This design was run with modified .lib files in place of the original ASAP7 PDK's. Gate delays, capacitances and power were changed (see the excerpt below), so these are not the results of the original ASAP7. The PDK's .lef, .gds and wire RC files are unchanged.

### config.mk
export PLATFORM = asap7
export DESIGN_NAME = vector_ls_sequencer
export DESIGN_NICKNAME = d
export VERILOG_FILES = /design/src/rtl/vector_ls_pkg.sv /design/src/rtl/vector_ls_buffer.sv /design/src/rtl/vector_ls_sequencer.sv
export SDC_FILE = /design/constraint.sdc
export NUM_CORES = 2
export LEC_CHECK = 0
export BUFFER_PORTS_ARGS = -buffer_cell BUFx2_ASAP7_75t_R
export CAP_MARGIN = 20
export CORE_AREA = 0.5 0.5 41.3 41.5
export CORNER = TC
export DETAILED_ROUTE_END_ITERATION = 12
export DIE_AREA = 0 0 41.8 42
export HOLD_SLACK_MARGIN = 6.0
export PLACE_DENSITY = 0.74
export SYNTH_ARGS = -nofsm -noshare
export SYNTH_HDL_FRONTEND = slang
export SYNTH_HIERARCHICAL = 1
export SYNTH_MINIMUM_KEEP_SIZE = 0
export SYNTH_SLANG_ARGS = --single-unit
export TC_NLDM_LIB_FILES = /design/modified/asap7sc7p5t_AO_RVT_TT_nldm_211120.lib /design/modified/asap7sc7p5t_INVBUF_RVT_TT_nldm_220122.lib /design/modified/asap7sc7p5t_OA_RVT_TT_nldm_211120.lib /design/modified/asap7sc7p5t_SIMPLE_RVT_TT_nldm_211120.lib /design/modified/asap7sc7p5t_SEQ_RVT_TT_nldm_220123.lib
### constraint.sdc
# times in ps, capacitances in fF
create_clock -name clk -period 910 [get_ports clk]
set_input_delay 91 -clock clk [delete_from_list [all_inputs] [get_ports clk]]
set_output_delay 91 -clock clk [all_outputs]
set_load 0.5 [all_outputs]
### src/rtl/vector_ls_pkg.sv
// Shared types and helpers for the vector load/store sequencer.
//   - vector_t / scalar_t / vector_as_scalars_t : default-geometry data views
//   - state_t                                   : sequencer FSM states
//   - num_scalars()                             : memory words per vector
package vector_ls_pkg;

    localparam int NUM_ELEMS_DEF   = 8;
    localparam int ELEM_SIZE_DEF   = 16;
    localparam int SCALAR_SIZE_DEF = 32;
    localparam int VEC_DEF         = NUM_ELEMS_DEF * ELEM_SIZE_DEF;

    // Number of memory words that make up one vector.
    function automatic int num_scalars(input int vec_bits, input int scalar_bits);
        return vec_bits / scalar_bits;
    endfunction

    localparam int NUM_SCALARS_DEF = num_scalars(VEC_DEF, SCALAR_SIZE_DEF);

    typedef logic [VEC_DEF-1:0]                               vector_t;
    typedef logic [SCALAR_SIZE_DEF-1:0]                       scalar_t;
    typedef logic [NUM_SCALARS_DEF-1:0][SCALAR_SIZE_DEF-1:0]  vector_as_scalars_t;

    typedef enum logic [1:0] {
        IDLE     = 2'd0,
        REQ      = 2'd1,
        WAIT_RSP = 2'd2,
        DONE     = 2'd3
    } state_t;

endpackage

### src/rtl/vector_ls_buffer.sv
// One slice's vector buffer.
// Ports:
//   clk, reset  : clock, synchronous active-high reset (clears the buffer)
//   cap_en      : load the whole vector from cap_data
//   cap_data    : whole-vector capture data
//   we          : write one memory word selected by sel_word with wdata
//   sel_word    : word index, word 0 in the LSBs
//   wdata       : word write data
//   q           : buffer contents
module vector_ls_buffer
    import vector_ls_pkg::*;
#(
    parameter int VEC         = 128,
    parameter int SCALAR_SIZE = 32,
    parameter int NUM_SCALARS = 4,
    parameter int WORD_W      = 2
) (
    input  logic                   clk,
    input  logic                   reset,
    input  logic                   cap_en,
    input  logic [VEC-1:0]         cap_data,
    input  logic                   we,
    input  logic [WORD_W-1:0]      sel_word,
    input  logic [SCALAR_SIZE-1:0] wdata,
    output logic [VEC-1:0]         q
);

    always_ff @(posedge clk) begin
        if (reset) begin
            q <= '0;
        end else if (cap_en) begin
            q <= cap_data;
        end else if (we) begin
            for (int w = 0; w < NUM_SCALARS; w++) begin
                if (sel_word == WORD_W'(w)) begin
                    q[w*SCALAR_SIZE +: SCALAR_SIZE] <= wdata;
                end
            end
        end
    end

endmodule

### src/rtl/vector_ls_sequencer.sv
// Multi-slice vector load/store sequencer. Moves whole vector buffers to or
// from a scalar-width memory port one word at a time.
// Ports:
//   clk, reset                 : clock, synchronous active-high reset
//   cmd_valid/cmd_ready        : command handshake (ready only while idle)
//   cmd_store                  : 1 = buffer->memory, 0 = memory->buffer
//   cmd_slice_mask             : participating slices
//   cmd_addr, cmd_stride       : base word address, word offset per slice
//   a                          : store source vectors (slice 0 in LSBs)
//   y                          : buffer contents (slice 0 in LSBs)
//   mem_req_valid/mem_req_ready: memory request handshake
//   mem_we, mem_addr, mem_wdata: registered request fields
//   mem_rsp_valid, mem_rdata   : load response
//   busy, done                 : not idle / one-cycle completion pulse
// Optional build macro VECTOR_LS_SEQUENCER_BYTE_SWAP_EN adds input swap_en,
// latched at accept; when set, memory words are byte-reversed both ways.
module vector_ls_sequencer
    import vector_ls_pkg::*;
#(
    parameter int NUM_SLICES  = 4,
    parameter int NUM_ELEMS   = 8,
    parameter int ELEM_SIZE   = 16,
    parameter int SCALAR_SIZE = 32,
    parameter int ADDR_WIDTH  = 32
) (
    input  logic                                   clk,
    input  logic                                   reset,
    input  logic                                   cmd_valid,
    output logic                                   cmd_ready,
    input  logic                                   cmd_store,
    input  logic [NUM_SLICES-1:0]                  cmd_slice_mask,
    input  logic [ADDR_WIDTH-1:0]                  cmd_addr,
    input  logic [ADDR_WIDTH-1:0]                  cmd_stride,
`ifdef VECTOR_LS_SEQUENCER_BYTE_SWAP_EN
    input  logic                                   swap_en,
`endif
    input  logic [NUM_SLICES*NUM_ELEMS*ELEM_SIZE-1:0] a,
    output logic [NUM_SLICES*NUM_ELEMS*ELEM_SIZE-1:0] y,
    output logic                                   mem_req_valid,
    input  logic                                   mem_req_ready,
    output logic                                   mem_we,
    output logic [ADDR_WIDTH-1:0]                  mem_addr,
    output logic [SCALAR_SIZE-1:0]                 mem_wdata,
    input  logic                                   mem_rsp_valid,
    input  logic [SCALAR_SIZE-1:0]                 mem_rdata,
    output logic                                   busy,
    output logic                                   done
);

    localparam int VEC     = NUM_ELEMS * ELEM_SIZE;
    localparam int NSC     = num_scalars(VEC, SCALAR_SIZE);
    localparam int WORD_W  = (NSC > 1) ? $clog2(NSC) : 1;
    localparam int SLICE_W = (NUM_SLICES > 1) ? $clog2(NUM_SLICES) : 1;

    state_t                  state_q, state_d;
    logic                    store_q, store_d;
    logic [NUM_SLICES-1:0]   mask_q, mask_d;
    logic [ADDR_WIDTH-1:0]   base_q, base_d;
    logic [ADDR_WIDTH-1:0]   stride_q, stride_d;
    logic [SLICE_W-1:0]      slice_q, slice_d;
    logic [WORD_W-1:0]       word_q, word_d;
    logic                    req_valid_d, we_d;
    logic [ADDR_WIDTH-1:0]   addr_d;
    logic [SCALAR_SIZE-1:0]  wdata_d;

    logic                    accept;
    logic                    swap_cmd, swap_active;
    logic [SLICE_W-1:0]      first_slice, next_slice;
    logic                    has_next, last_word, finished;
    logic [SLICE_W-1:0]      adv_slice;
    logic [WORD_W-1:0]       adv_word;
    logic [NUM_SLICES-1:0]   cap_en, buf_we;
    logic [SCALAR_SIZE-1:0]  buf_wdata;

`ifdef VECTOR_LS_SEQUENCER_BYTE_SWAP_EN
    logic swap_q;
    always_ff @(posedge clk) begin
        if (reset)       swap_q <= 1'b0;
        else if (accept) swap_q <= swap_en;
    end
    assign swap_cmd    = swap_en;
    assign swap_active = swap_q;
`else
    assign swap_cmd    = 1'b0;
    assign swap_active = 1'b0;
`endif

    function automatic logic [SCALAR_SIZE-1:0] byte_rev(input logic [SCALAR_SIZE-1:0] x);
        logic [SCALAR_SIZE-1:0] r;
        r = '0;
        for (int b = 0; b < SCALAR_SIZE/8; b++) begin
            r[b*8 +: 8] = x[SCALAR_SIZE-8-b*8 +: 8];
        end
        return r;
    endfunction

    function automatic logic [SCALAR_SIZE-1:0] word_of(
        input logic [NUM_SLICES*VEC-1:0] v,
        input logic [SLICE_W-1:0]        s,
        input logic [WORD_W-1:0]         w
    );
        return v[int'(s)*VEC + int'(w)*SCALAR_SIZE +: SCALAR_SIZE];
    endfunction

    // Address wraps naturally at ADDR_WIDTH bits.
    function automatic logic [ADDR_WIDTH-1:0] word_addr(
        input logic [SLICE_W-1:0]    s,
        input logic [WORD_W-1:0]     w,
        input logic [ADDR_WIDTH-1:0] base,
        input logic [ADDR_WIDTH-1:0] stride
    );
        return base + stride * ADDR_WIDTH'(s) + ADDR_WIDTH'(w);
    endfunction

    assign cmd_ready = (state_q == IDLE);
    assign busy      = (state_q != IDLE);
    assign done      = (state_q == DONE);
    assign accept    = cmd_valid && cmd_ready;
    assign buf_wdata = swap_active ? byte_rev(mem_rdata) : mem_rdata;

    // Lowest selected slice of the incoming command.
    always_comb begin
        first_slice = '0;
        for (int s = NUM_SLICES-1; s >= 0; s--) begin
            if (cmd_slice_mask[s]) first_slice = SLICE_W'(s);
        end
    end

    // Lowest selected slice above the current one.
    always_comb begin
        has_next   = 1'b0;
        next_slice = slice_q;
        for (int s = NUM_SLICES-1; s >= 0; s--) begin
            if (mask_q[s] && (s > int'(slice_q))) begin
                has_next   = 1'b1;
                next_slice = SLICE_W'(s);
            end
        end
    end

    assign last_word = (word_q == WORD_W'(NSC-1));
    assign finished  = last_word && !has_next;
    assign adv_slice = last_word ? next_slice : slice_q;
    assign adv_word  = last_word ? '0 : word_q + WORD_W'(1);

    always_comb begin
        state_d     = state_q;
        store_d     = store_q;
        mask_d      = mask_q;
        base_d      = base_q;
        stride_d    = stride_q;
        slice_d     = slice_q;
        word_d      = word_q;
        req_valid_d = mem_req_valid;
        we_d        = mem_we;
        addr_d      = mem_addr;
        wdata_d     = mem_wdata;
        cap_en      = '0;
        buf_we      = '0;

        case (state_q)
            IDLE: begin
                if (accept) begin
                    store_d  = cmd_store;
                    mask_d   = cmd_slice_mask;
                    base_d   = cmd_addr;
                    stride_d = cmd_stride;
                    slice_d  = first_slice;
                    word_d   = '0;
                    if (cmd_store) cap_en = cmd_slice_mask;
                    if (cmd_slice_mask != '0) begin
                        state_d     = REQ;
                        req_valid_d = 1'b1;
                        we_d        = cmd_store;
                        addr_d      = word_addr(first_slice, '0, cmd_addr, cmd_stride);
                        // Buffers capture on this same edge, so the first
                        // store word comes straight from a.
                        if (cmd_store) begin
                            wdata_d = swap_cmd ? byte_rev(word_of(a, first_slice, '0))
                                               : word_of(a, first_slice, '0);
                        end else begin
                            wdata_d = '0;
                        end
                    end else begin
                        state_d = DONE;
                    end
                end
            end
            REQ: begin
                if (mem_req_ready) begin
                    if (store_q) begin
                        if (finished) begin
                            state_d     = DONE;
                            req_valid_d = 1'b0;
                            we_d        = 1'b0;
                        end else begin
                            slice_d = adv_slice;
                            word_d  = adv_word;
                            addr_d  = word_addr(adv_slice, adv_word, base_q, stride_q);
                            wdata_d = swap_active ? byte_rev(word_of(y, adv_slice, adv_word))
                                                  : word_of(y, adv_slice, adv_word);
                        end
                    end else begin
                        state_d     = WAIT_RSP;
                        req_valid_d = 1'b0;
                    end
                end
            end
            WAIT_RSP: begin
                if (mem_rsp_valid) begin
                    buf_we[slice_q] = 1'b1;
                    if (finished) begin
                        state_d = DONE;
                    end else begin
                        state_d     = REQ;
                        slice_d     = adv_slice;
                        word_d      = adv_word;
                        req_valid_d = 1'b1;
                        we_d        = 1'b0;
                        addr_d      = word_addr(adv_slice, adv_word, base_q, stride_q);
                    end
                end
            end
            DONE: begin
                state_d = IDLE;
            end
            default: begin
                state_d = IDLE;
            end
        endcase
    end

    always_ff @(posedge clk) begin
        if (reset) begin
            state_q       <= IDLE;
            store_q       <= 1'b0;
            mask_q        <= '0;
            base_q        <= '0;
            stride_q      <= '0;
            slice_q       <= '0;
            word_q        <= '0;
            mem_req_valid <= 1'b0;
            mem_we        <= 1'b0;
            mem_addr      <= '0;
            mem_wdata     <= '0;
        end else begin
            state_q       <= state_d;
            store_q       <= store_d;
            mask_q        <= mask_d;
            base_q        <= base_d;
            stride_q      <= stride_d;
            slice_q       <= slice_d;
            word_q        <= word_d;
            mem_req_valid <= req_valid_d;
            mem_we        <= we_d;
            mem_addr      <= addr_d;
            mem_wdata     <= wdata_d;
        end
    end

    for (genvar s = 0; s < NUM_SLICES; s++) begin : g_slice
        vector_ls_buffer #(
            .VEC         (VEC),
            .SCALAR_SIZE (SCALAR_SIZE),
            .NUM_SCALARS (NSC),
            .WORD_W      (WORD_W)
        ) u_buf (
            .clk      (clk),
            .reset    (reset),
            .cap_en   (cap_en[s]),
            .cap_data (a[s*VEC +: VEC]),
            .we       (buf_we[s]),
            .sel_word (word_q),
            .wdata    (buf_wdata),
            .q        (y[s*VEC +: VEC])
        );
    end

endmodule
### asap7_excerpts/config.mk
# Excerpt of asap7/config.mk
# The design's config.mk overrides what is set with ?=.
export DONT_USE_CELLS          = *x1p*_ASAP7* *xp*_ASAP7*
export DONT_USE_CELLS          += SDF* ICG*
export PLACE_DENSITY ?= 0.60
export MIN_ROUTING_LAYER       ?= M2
export MIN_CLK_ROUTING_LAYER   ?= M4
export MAX_ROUTING_LAYER       ?= M7
### asap7_excerpts/tech.lef
# Excerpt of asap7/lef/asap7_tech_1x_201209.lef
LAYER M1
  TYPE ROUTING ;
  DIRECTION VERTICAL ;
  PITCH 0.036 ;
  WIDTH 0.018 ;
END M1
LAYER M2
  TYPE ROUTING ;
  DIRECTION HORIZONTAL ;
  WIDTH 0.018 ;
  PITCH 0.045 0.036 ;
END M2
LAYER M3
  TYPE ROUTING ;
  DIRECTION VERTICAL ;
  PITCH 0.036 ;
  WIDTH 0.018 ;
END M3
LAYER M4
  TYPE ROUTING ;
  DIRECTION HORIZONTAL ;
  PITCH 0.048 ;
  WIDTH 0.024 ;
END M4
LAYER M5
  TYPE ROUTING ;
  DIRECTION VERTICAL ;
  PITCH 0.048 ;
  WIDTH 0.024 ;
END M5
LAYER M6
  TYPE ROUTING ;
  DIRECTION HORIZONTAL ;
  PITCH 0.064 ;
  WIDTH 0.032 ;
END M6
LAYER M7
  TYPE ROUTING ;
  DIRECTION VERTICAL ;
  PITCH 0.064 ;
  WIDTH 0.032 ;
  TYPE ROUTING ;
  DIRECTION VERTICAL ;
END M7
# Excerpt of asap7/lef/asap7sc7p5t_28_R_1x_220121a.lef
SITE asap7sc7p5t
  CLASS CORE ;
  SIZE 0.054 BY 0.270 ;
END asap7sc7p5t
### asap7_excerpts/setRC.tcl
# Excerpt of asap7/setRC.tcl
# Resistance in kohm and capacitance in fF, per um of wire. Final timing uses extracted values instead.
set_layer_rc -layer M2 -resistance 4.62311E-02 -capacitance 1.84542E-01
set_layer_rc -layer M3 -resistance 3.63251E-02 -capacitance 1.53955E-01
set_layer_rc -layer M4 -resistance 2.03083E-02 -capacitance 1.89434E-01
set_layer_rc -layer M5 -resistance 1.93005E-02 -capacitance 1.71593E-01
set_layer_rc -layer M6 -resistance 1.18619E-02 -capacitance 1.76146E-01
set_layer_rc -layer M7 -resistance 1.25311E-02 -capacitance 1.47030E-01
set_wire_rc -signal -resistance 3.23151E-02 -capacitance 1.73323E-01
set_wire_rc -clock -resistance 5.13971E-02 -capacitance 1.44549E-01
### asap7_excerpts/modified/cells.lib
/* modified .lib: these are not the original PDK's values */
/* Excerpt of the modified library that the flow read. It holds, for a selection of cell families,
   the type with the most instances after synthesis. Some cells of the worst setup path after
   synthesis are included. Delay tables are given for some arcs of that path, cut to the rows and
   columns near its slews and loads. Where several tables fit an arc's edges, the slowest sets its
   delay; tables that set no delay on this path are left out. Further tables are examples, with
   their first few index points only. All files have the units and conditions of the first. Other
   cells, attributes and tables are omitted. */
/* /design/modified/asap7sc7p5t_AO_RVT_TT_nldm_211120.lib (modified) */
library (asap7sc7p5t_AO_RVT_TT_nldm_211120) {
  delay_model : table_lookup;
  capacitive_load_unit (1,ff);
  leakage_power_unit : "1pW";
  time_unit : "1ps";
  voltage_unit : "1V";
  nom_voltage : 0.7;
  lu_table_template (delay_template_7x7_x1) {
    variable_1 : input_net_transition;
    variable_2 : total_output_net_capacitance;
  }
  cell (AO21x1_ASAP7_75t_R) {
    area : 0.08748;
    leakage_power () {
      value : 208.693;
    }
    pin (Y) {
      direction : output;
      function : "(A1 * A2) + (B)";
      timing () {
        related_pin : "A1";
        timing_sense : positive_unate;
        timing_type : combinational;
        cell_fall (delay_template_7x7_x1) {
          index_1 ("5, 10, 20, 40");
          index_2 ("0.72, 1.44");
          values ( \
            "13.9892, 16.146", \
            "15.0296, 17.1892", \
            "17.3434, 19.4946", \
            "21.2429, 23.4674" \
          );
        }
      }
    }
    pin (A1) {
      direction : input;
      capacitance : 0.600507;
    }
    pin (A2) {
      direction : input;
      capacitance : 0.615622;
    }
    pin (B) {
      direction : input;
      capacitance : 0.616396;
    }
  }
}
/* /design/modified/asap7sc7p5t_INVBUF_RVT_TT_nldm_220122.lib (modified) */
library (asap7sc7p5t_INVBUF_RVT_TT_nldm_211120) {
  lu_table_template (delay_template_7x7_x1) {
    variable_1 : input_net_transition;
    variable_2 : total_output_net_capacitance;
  }
  cell (BUFx2_ASAP7_75t_R) {
    area : 0.0729;
    leakage_power () {
      value : 113.234;
    }
    pin (Y) {
      direction : output;
      function : "A";
      timing () {
        related_pin : "A";
        timing_sense : positive_unate;
        timing_type : combinational;
        cell_fall (delay_template_7x7_x1) {
          index_1 ("5, 10, 20, 40");
          index_2 ("1.44, 2.88, 5.76");
          values ( \
            "12.9283, 15.0624, 18.7463", \
            "14.108, 16.2573, 19.9417", \
            "16.684, 18.7734, 22.4108", \
            "21.1899, 23.3951, 27.094" \
          );
        }
      }
    }
    pin (A) {
      direction : input;
      capacitance : 0.544965;
    }
  }
  cell (INVx1_ASAP7_75t_R) {
    area : 0.04374;
    leakage_power () {
      value : 48.0893;
    }
    pin (Y) {
      direction : output;
      function : "!A";
      timing () {
        related_pin : "A";
        timing_sense : negative_unate;
        timing_type : combinational;
        cell_rise (delay_template_7x7_x1) {
          index_1 ("5, 10, 20");
          index_2 ("0.72, 1.44, 2.88");
          values ( \
            "7.52879, 10.727, 16.9773", \
            "9.4823, 12.6613, 18.8711", \
            "12.6366, 16.6428, 23.0694" \
          );
        }
      }
    }
    pin (A) {
      direction : input;
      capacitance : 0.545537;
    }
  }
}
/* /design/modified/asap7sc7p5t_OA_RVT_TT_nldm_211120.lib (modified) */
library (asap7sc7p5t_OA_RVT_TT_nldm_211120) {
  lu_table_template (delay_template_7x7_x1) {
    variable_1 : input_net_transition;
    variable_2 : total_output_net_capacitance;
  }
  power_lut_template (power_template_7x7_x1) {
    variable_1 : input_transition_time;
    variable_2 : total_output_net_capacitance;
  }
  cell (OA211x2_ASAP7_75t_R) {
    area : 0.11664;
    leakage_power () {
      value : 261.436;
    }
    pin (Y) {
      direction : output;
      function : "(A1 * B * C) + (A2 * B * C)";
      timing () {
        related_pin : "C";
        timing_sense : positive_unate;
        timing_type : combinational;
        when : "(A1 * A2 * B)";
        cell_fall (delay_template_7x7_x1) {
          index_1 ("5, 10");
          index_2 ("1.44, 2.88");
          values ( \
            "32.9352, 36.544", \
            "34.3966, 38.0265" \
          );
        }
      }
      internal_power () {
        related_pin : "C";
        when : "(!A1 * A2 * B)";
        rise_power (power_template_7x7_x1) {
          index_1 ("5, 10");
          index_2 ("1.44, 2.88");
          values ( \
            "0.136838, 0.141333", \
            "0.135405, 0.140001" \
          );
        }
      }
    }
    pin (A1) {
      direction : input;
      capacitance : 0.497854;
    }
    pin (A2) {
      direction : input;
      capacitance : 0.527246;
    }
    pin (B) {
      direction : input;
      capacitance : 0.401688;
    }
    pin (C) {
      direction : input;
      capacitance : 0.412543;
    }
  }
}
/* /design/modified/asap7sc7p5t_SIMPLE_RVT_TT_nldm_211120.lib (modified) */
library (asap7sc7p5t_SIMPLE_RVT_TT_nldm_211120) {
  lu_table_template (delay_template_7x7_x1) {
    variable_1 : input_net_transition;
    variable_2 : total_output_net_capacitance;
  }
  power_lut_template (power_template_7x7_x1) {
    variable_1 : input_transition_time;
    variable_2 : total_output_net_capacitance;
  }
  cell (AND2x2_ASAP7_75t_R) {
    area : 0.08748;
    leakage_power () {
      value : 142.297;
    }
    pin (Y) {
      direction : output;
      function : "(A * B)";
    }
    pin (A) {
      direction : input;
      capacitance : 0.43016;
    }
    pin (B) {
      direction : input;
      capacitance : 0.468427;
    }
  }
  cell (AND3x1_ASAP7_75t_R) {
    area : 0.08748;
    pin (Y) {
      direction : output;
      function : "(A * B * C)";
      timing () {
        related_pin : "A";
        timing_sense : positive_unate;
        timing_type : combinational;
        cell_fall (delay_template_7x7_x1) {
          index_1 ("10, 20, 40");
          index_2 ("0.72, 1.44");
          values ( \
            "17.9804, 21.0312", \
            "21.7939, 24.8712", \
            "27.0675, 30.285" \
          );
        }
      }
    }
    pin (A) {
      direction : input;
      capacitance : 0.524882;
    }
    pin (B) {
      direction : input;
      capacitance : 0.492183;
    }
    pin (C) {
      direction : input;
      capacitance : 0.491538;
    }
  }
  cell (FAx1_ASAP7_75t_R) {
    area : 0.20412;
    leakage_power () {
      value : 277.968;
    }
    pin (CON) {
      direction : output;
      function : "(!A * !B) + (!A * !CI) + (!B * !CI)";
    }
    pin (SN) {
      direction : output;
      function : "(A * B * !CI) + (A * !B * CI) + (!A * B * CI) + (!A * !B * !CI)";
      timing () {
        related_pin : "B";
        timing_sense : positive_unate;
        timing_type : combinational;
        when : "(A * !CI)";
        cell_fall (delay_template_7x7_x1) {
          index_1 ("5, 10");
          index_2 ("2.88, 5.76, 11.52");
          values ( \
            "90.1995, 152.166, 276.189", \
            "92.1082, 154.167, 278.013" \
          );
        }
      }
    }
    pin (A) {
      direction : input;
      capacitance : 1.40676;
    }
    pin (B) {
      direction : input;
      capacitance : 1.53747;
    }
    pin (CI) {
      direction : input;
      capacitance : 1.15073;
    }
  }
  cell (NAND2x1_ASAP7_75t_R) {
    area : 0.08748;
    leakage_power () {
      value : 124.993;
    }
    pin (Y) {
      direction : output;
      function : "(!A) + (!B)";
      timing () {
        related_pin : "B";
        timing_sense : negative_unate;
        timing_type : combinational;
        cell_rise (delay_template_7x7_x1) {
          index_1 ("40, 80, 160");
          index_2 ("0.72, 1.44, 2.88");
          values ( \
            "19.3757, 24.5384, 32.576", \
            "26.3264, 33.4592, 44.3477", \
            "36.5109, 46.0976, 61.0644" \
          );
        }
      }
      internal_power () {
        related_pin : "B";
        rise_power (power_template_7x7_x1) {
          index_1 ("5, 10");
          index_2 ("0.72, 1.44, 2.88");
          values ( \
            "0.162872, 0.169351, 0.174598", \
            "0.156464, 0.16154, 0.167412" \
          );
        }
      }
    }
    pin (A) {
      direction : input;
      capacitance : 0.980281;
    }
    pin (B) {
      direction : input;
      capacitance : 0.980428;
    }
  }
  cell (NOR2x1_ASAP7_75t_R) {
    area : 0.08748;
    leakage_power () {
      value : 93.5516;
    }
    pin (Y) {
      direction : output;
      function : "(!A * !B)";
    }
    pin (A) {
      direction : input;
      capacitance : 0.811102;
    }
    pin (B) {
      direction : input;
      capacitance : 0.823916;
    }
  }
  cell (NOR3x1_ASAP7_75t_R) {
    area : 0.16038;
    pin (Y) {
      direction : output;
      function : "(!A * !B * !C)";
      timing () {
        related_pin : "A";
        timing_sense : negative_unate;
        timing_type : combinational;
        cell_fall (delay_template_7x7_x1) {
          index_1 ("20, 40");
          index_2 ("2.88, 5.76, 11.52");
          values ( \
            "16.0393, 23.24, 37.6306", \
            "20.9097, 28.547, 42.7989" \
          );
        }
      }
    }
    pin (A) {
      direction : input;
      capacitance : 1.06583;
    }
    pin (B) {
      direction : input;
      capacitance : 1.03535;
    }
    pin (C) {
      direction : input;
      capacitance : 1.00051;
    }
  }
  cell (OR2x2_ASAP7_75t_R) {
    area : 0.08748;
    leakage_power () {
      value : 255.316;
    }
    pin (Y) {
      direction : output;
      function : "(A) + (B)";
      timing () {
        related_pin : "B";
        timing_sense : positive_unate;
        timing_type : combinational;
        cell_fall (delay_template_7x7_x1) {
          index_1 ("10, 20");
          index_2 ("1.44, 2.88");
          values ( \
            "17.1101, 19.541", \
            "19.3984, 21.8297" \
          );
        }
      }
    }
    pin (A) {
      direction : input;
      capacitance : 0.395239;
    }
    pin (B) {
      direction : input;
      capacitance : 0.406196;
    }
  }
  cell (XOR2x2_ASAP7_75t_R) {
    area : 0.16038;
    leakage_power () {
      value : 253.653;
    }
    pin (Y) {
      direction : output;
      function : "(A * !B) + (!A * B)";
      timing () {
        related_pin : "A";
        timing_sense : negative_unate;
        timing_type : combinational;
        when : "B";
        cell_rise (delay_template_7x7_x1) {
          index_1 ("5, 10");
          index_2 ("1.44, 2.88");
          values ( \
            "35.7047, 39.9357", \
            "37.5159, 41.7393" \
          );
        }
      }
    }
    pin (A) {
      direction : input;
      capacitance : 0.84717;
    }
    pin (B) {
      direction : input;
      capacitance : 0.894269;
    }
  }
}
/* /design/modified/asap7sc7p5t_SEQ_RVT_TT_nldm_220123.lib (modified) */
library (asap7sc7p5t_SEQ_RVT_TT_nldm_220123) {
  lu_table_template (delay_template_7x7) {
    variable_1 : input_net_transition;
    variable_2 : total_output_net_capacitance;
  }
  power_lut_template (passive_power_template_7x1) {
    variable_1 : input_transition_time;
  }
  cell (DFFHQNx1_ASAP7_75t_R) {
    area : 0.2916;
    leakage_power () {
      value : 243.521;
    }
    pin (QN) {
      direction : output;
      function : "IQN";
      timing () {
        related_pin : "CLK";
        timing_sense : non_unate;
        timing_type : rising_edge;
        cell_rise (delay_template_7x7) {
          index_1 ("5, 10, 20");
          index_2 ("2.88, 5.76");
          values ( \
            "67.4552, 82.4928", \
            "69.4134, 84.449", \
            "73.0959, 88.1327" \
          );
        }
      }
    }
    pin (CLK) {
      direction : input;
      capacitance : 0.441504;
      internal_power () {
        when : "(!D * !QN)";
        fall_power (passive_power_template_7x1) {
          index_1 ("5, 10");
          values ( \
            "0.45907, 0.456324" \
          );
        }
      }
    }
    pin (D) {
      direction : input;
      capacitance : 0.519704;
    }
    ff (IQN,IQNN) {
      clocked_on : "CLK";
      next_state : "!D";
    }
  }
}
(results with the modified .lib)
==> Cells and area after synthesis, for the excerpt's cell types <==
{ "synth_cell_usage": {"columns": ["cell", "n", "total_area_um2"], "rows": [
  ["INVx1", 933, 40.809],
  ["NAND2x1", 792, 69.284],
  ["DFFHQNx1", 652, 190.123],
  ["OA211x2", 585, 68.234],
  ["AND2x2", 534, 46.714],
  ["BUFx2", 429, 31.274],
  ["AO21x1", 332, 29.043],
  ["AND3x1", 156, 13.647],
  ["OR2x2", 130, 11.372],
  ["XOR2x2", 82, 13.151],
  ["FAx1", 60, 12.247],
  ["NOR2x1", 24, 2.100],
  ["NOR3x1", 2, 0.321],
  ["other types (34)", 1525, 214.632],
  ["all cells", 6236, 742.953]
]} }

==> Worst setup path after synthesis, arc by arc <==
Ideal clock, no wire load.
{ "synth_path_start": {"path_kind": "register to register", "launch_clock_arrival_ps": 0.0} }
{ "synth_path_arcs": {"columns": ["cell", "pins", "edge_in_out", "in_slew_ps", "load_cap_fF", "cell_delay_ps"], "rows": [
  ["DFFHQNx1", "CLK to QN", "rise to rise", 0.0, 5.33, 78.3],
  ["AND4x2", "B to Y", "rise to rise", 64.7, 2.41, 57.8],
  ["NOR3x1", "A to Y", "rise to fall", 25.5, 2.93, 17.5],
  ["BUFx2", "A to Y", "fall to fall", 23.4, 5.35, 22.7],
  ["BUFx2", "A to Y", "fall to fall", 15.8, 5.14, 20.6],
  ["BUFx2", "A to Y", "fall to fall", 15.2, 4.33, 19.4],
  ["BUFx2", "A to Y", "fall to fall", 13.4, 5.30, 20.2],
  ["OR2x2", "B to Y", "fall to fall", 15.5, 0.54, 16.9],
  ["BUFx2", "A to Y", "fall to fall", 6.1, 1.54, 13.3],
  ["FAx1", "B to SN", "fall to fall", 7.0, 3.41, 102.4],
  ["NAND2x1", "B to Y", "fall to rise", 85.5, 1.15, 31.4],
  ["FAx1", "CI to SN", "rise to fall", 34.3, 3.16, 106.6],
  ["AND2x2", "A to Y", "fall to fall", 80.3, 1.60, 48.8],
  ["AND3x1", "A to Y", "fall to fall", 15.1, 0.40, 18.6],
  ["OA211x2", "C to Y", "fall to fall", 7.3, 1.00, 32.5],
  ["OA21x2", "A2 to Y", "fall to fall", 12.5, 2.47, 25.3],
  ["AO21x1", "A1 to Y", "fall to fall", 13.2, 0.85, 16.2],
  ["XOR2x2", "A to Y", "fall to rise", 7.6, 0.47, 33.8],
  ["AND2x2", "B to Y", "rise to rise", 9.6, 0.89, 22.4],
  ["OA31x2", "A2 to Y", "rise to rise", 11.1, 0.52, 22.4]
]} }
{ "synth_capture": {"arrival_ps": 726.9, "required_ps": 890.1, "slack_ps": 163.2} }

(results with the modified .lib)
==> metrics.cfg <==
[status]
status=finished with violations
violations=slew limit

[worst_setup_path]
r2r_start=slice_q[0]
cp_data_required_time_ps=966
cp-end-kind=flop
start_kind=flop
crit_fanout=9
startpoint=slice_q[0]
path_class=flop to flop
arrival_ps=776

[grt]
grt_pass1_vias=56000
grt_max_degree=162
grtUsageTotal=0.200
grt-ovfl-total=0
grt_pass1_wl_mm=40.7

[power]
combPwrFrac=0.516
p_leak_nw=932
internal_power_mw=1.95
power_mw=3.51
power_density_nw_per_um2=4290
power_frac_clock=0.199
vdd_ir_drop_max_mv=2.04
seqPwrFrac=0.285
switching_share=0.444
p_sw_mw=1.56

[sta]
tightest_slew_ps=360
setup-tns-final_ps=0
fin_skew_ps=11.2
max_slew_margin=-0.125
hold_slack_ps=41.1
period_share=0.792
slew_viol_final=97
hold_violations=0
setup_violations=0
fmax_ghz=1.39
rsz0062_at_grt=false
fin_crit_ps=721

[die]
rows=151
io_pins=1199
core-area_um2=1660
die_y_um=42
die_x_um=41.8
start_util=0.448
dieArea_um2=1760

[placed_design]
place.gp.congestion=0.694
port_buffers=1198
dpl.hpwl_mm=23.9

[finish]
drive_gt1_frac=0.469
num-fill-cells=8621
area_delta_synth_final_pct=10.0
nNetsFinal=7641
post-route-util=0.493
diodes=0

[synth]
async_flop_share=0
ys_ff_latch=652
synth-seq-area-share=0.256
synth_ff_type=DFFHQNx1
netlist_area_um2=743
yosys_warnings=36
synth.distinct_cells=47
syn_inst=6236
synthesis.nets=6914
synth_area_per_cell_um2=0.119

[routing]
drtIter0Drc=1607
wl_mm=30.8
ant_nets=0
wl_per_cell_um=4.18
firstDrtPassIters=6
drc=0
vias_per_cell=9.05
vias=66700

[clock_network]
cts_buffers=40
cts_resized=0
clkLatencyLatePin_ps=74
h-tree-depth=2
cts_buffer_depth=3
cts_tree=done
cts_root_buf=BUFx8
clkTransAtPathRegs_ps=17
numClockSinks=652
cts_setup_buffers=0
ctsHoldBuffers=0

[worst_hold_path]
min-delay-start=cmd_addr[6]
hold_path_class=input port to flop

[run]
drv_cap=0

-- power groups by stage --
stage / sequential, mW / combinational, mW / clock (mW)
after floorplan: 0.994 / 1.36 / 0
after global placement: 1.01 / 1.74 / 0
after detailed placement: 1.01 / 1.75 / 0
after CTS: 0.999 / 1.76 / 0.689
after global routing: 1.01 / 1.86 / 0.715
final: 0.999 / 1.81 / 0.699
-- cell families after synthesis --
logic type / share of synthesized area
compound gates: 0.349
simple gates: 0.213
buf+inv: 0.125
flops: 0.256
xor+xnor: 0.0331
fa+ha+maj: 0.0248
-- per-stage QoR --
| stage | std cells | instance area, µm² | worst slack, ps |
|---|---|---|---|
| 3_5_place_dp | 7292 | 797 | 193 |
| 3_3_place_gp | 7290 | 797 | 205 |
| 2_1_floorplan | 6236 | 743 | 163 |
| 5_1_grt | 7371 | 818 | 174 |
| 4_1_cts | 7364 | 815 | 196 |
| 6_report | 7371 | 818 | 189 |
-- worst paths after layout --
path / endpoint / slack (ps) / depth (start not counted)
setup / recovery: mem_addr[29] / 189 / 17
hold / removal: base_q[6] / 41 / 2
setup reg to reg: mem_addr[29] / 189 / 17
hold reg to reg: g_slice[1].u_buf/q[124] / 58 / 1
-- Yosys cell counts, types with 68 or more instances --
library cell / n / area share
AO21x1: 332 / 0.039
INVx1: 933 / 0.055
OR3x1: 121 / 0.014
AOI211x1: 266 / 0.063
OA21x2: 451 / 0.062
NAND2x1: 792 / 0.093
BUFx2: 429 / 0.042
AND3x1: 156 / 0.018
DFFHQNx1: 652 / 0.26
XOR2x2: 82 / 0.018
BUFx6f: 68 / 0.013
OR2x2: 130 / 0.015
OA211x2: 585 / 0.092
AND2x2: 534 / 0.063
AOI221x1: 261 / 0.072
-- state kept, by name, indices dropped and copies added, names as in the netlist --
register         count
base_q              32
g_slice.u_buf/q    512
mask_q               3
mem_addr            32
mem_req_valid        1
mem_wdata           32
mem_we               1
slice_q              2
state_q              2
store_q              1
stride_q            32
word_q               2
-- final cells by class --
cell class / count / area [µm²] / share of cell area
clock buffers: 57 / 15.3 / 0.0188
clock inverters: 15 / 2.41 / 0.00294
inverters: 947 / 41.9 / 0.0513
multi-input cells: 4060 / 460 / 0.563
flip-flops and latches: 652 / 190 / 0.233
well taps: 378 / 11.0 / 0.0135
repair buffers: 1262 / 96.7 / 0.118
-- layout by cell type (no fill, tap or decap), types with 4 or more instances in the layout --
| master | netlist | final |
|---|---|---|
| AOI211x1 | 266 | 266 |
| AO21x1 | 332 | 331 |
| AND4x1 | 11 | 11 |
| XOR2x2 | 82 | 82 |
| NAND2x2 | 4 | 4 |
| BUFx8 | 0 | 9 |
| AOI21x1 | 17 | 17 |
| OA211x2 | 585 | 585 |
| BUFx3 | 64 | 38 |
| AND3x1 | 156 | 156 |
| AOI221x1 | 261 | 261 |
| AO31x2 | 13 | 13 |
| BUFx24 | 0 | 5 |
| INVx3 | 0 | 5 |
| AO32x1 | 47 | 47 |
| FAx1 | 60 | 60 |
| BUFx6f | 68 | 14 |
| OA21x2 | 451 | 451 |
| BUFx16f | 0 | 37 |
| AO221x1 | 15 | 15 |
| OR3x1 | 121 | 121 |
| OR2x2 | 130 | 130 |
| DFFHQNx1 | 652 | 650 |
| INVx5 | 4 | 10 |
| OAI21x1 | 11 | 11 |
| INVx2 | 10 | 10 |
| INVx1 | 933 | 929 |
| BUFx2 | 429 | 1199 |
| AO22x1 | 4 | 4 |
| AND2x2 | 534 | 534 |
| MAJx2 | 47 | 47 |
| BUFx10 | 0 | 15 |
| NAND2x1 | 792 | 792 |
| AND5x1 | 4 | 4 |
| NOR2x1 | 24 | 24 |
| XNOR2x2 | 67 | 67 |
-- metal layers --
metal / up-vias / wire [µm] / track usage
M2: 35900 / 8620 / 0.391
M5: 80 / 2050 / 0.0752
M4: 1354 / 5690 / 0.115
M6: 14 / 134 / 0.00570
M7: - / 36 / 0.00110
M3: 6979 / 14300 / 0.399
M1: 22500 / - / -
-- worst max-delay path, cell delays in order, from the launching register on --
cell and delay (ps):
DFFHQNx1 89, AND4x2 63, OA31x2 34, XNOR2x2 40, XNOR2x2 31, FAx1 109, AND5x1 57, OR2x2 19
FAx1 21, INVx1 22, AND2x2 29, AO221x1 25, AO222x2 38, AND3x2 27, OA211x2 32, NAND2x1 15
AND4x1 35, AO32x1 18
Note: power is estimated with default switching activity, not from simulation.
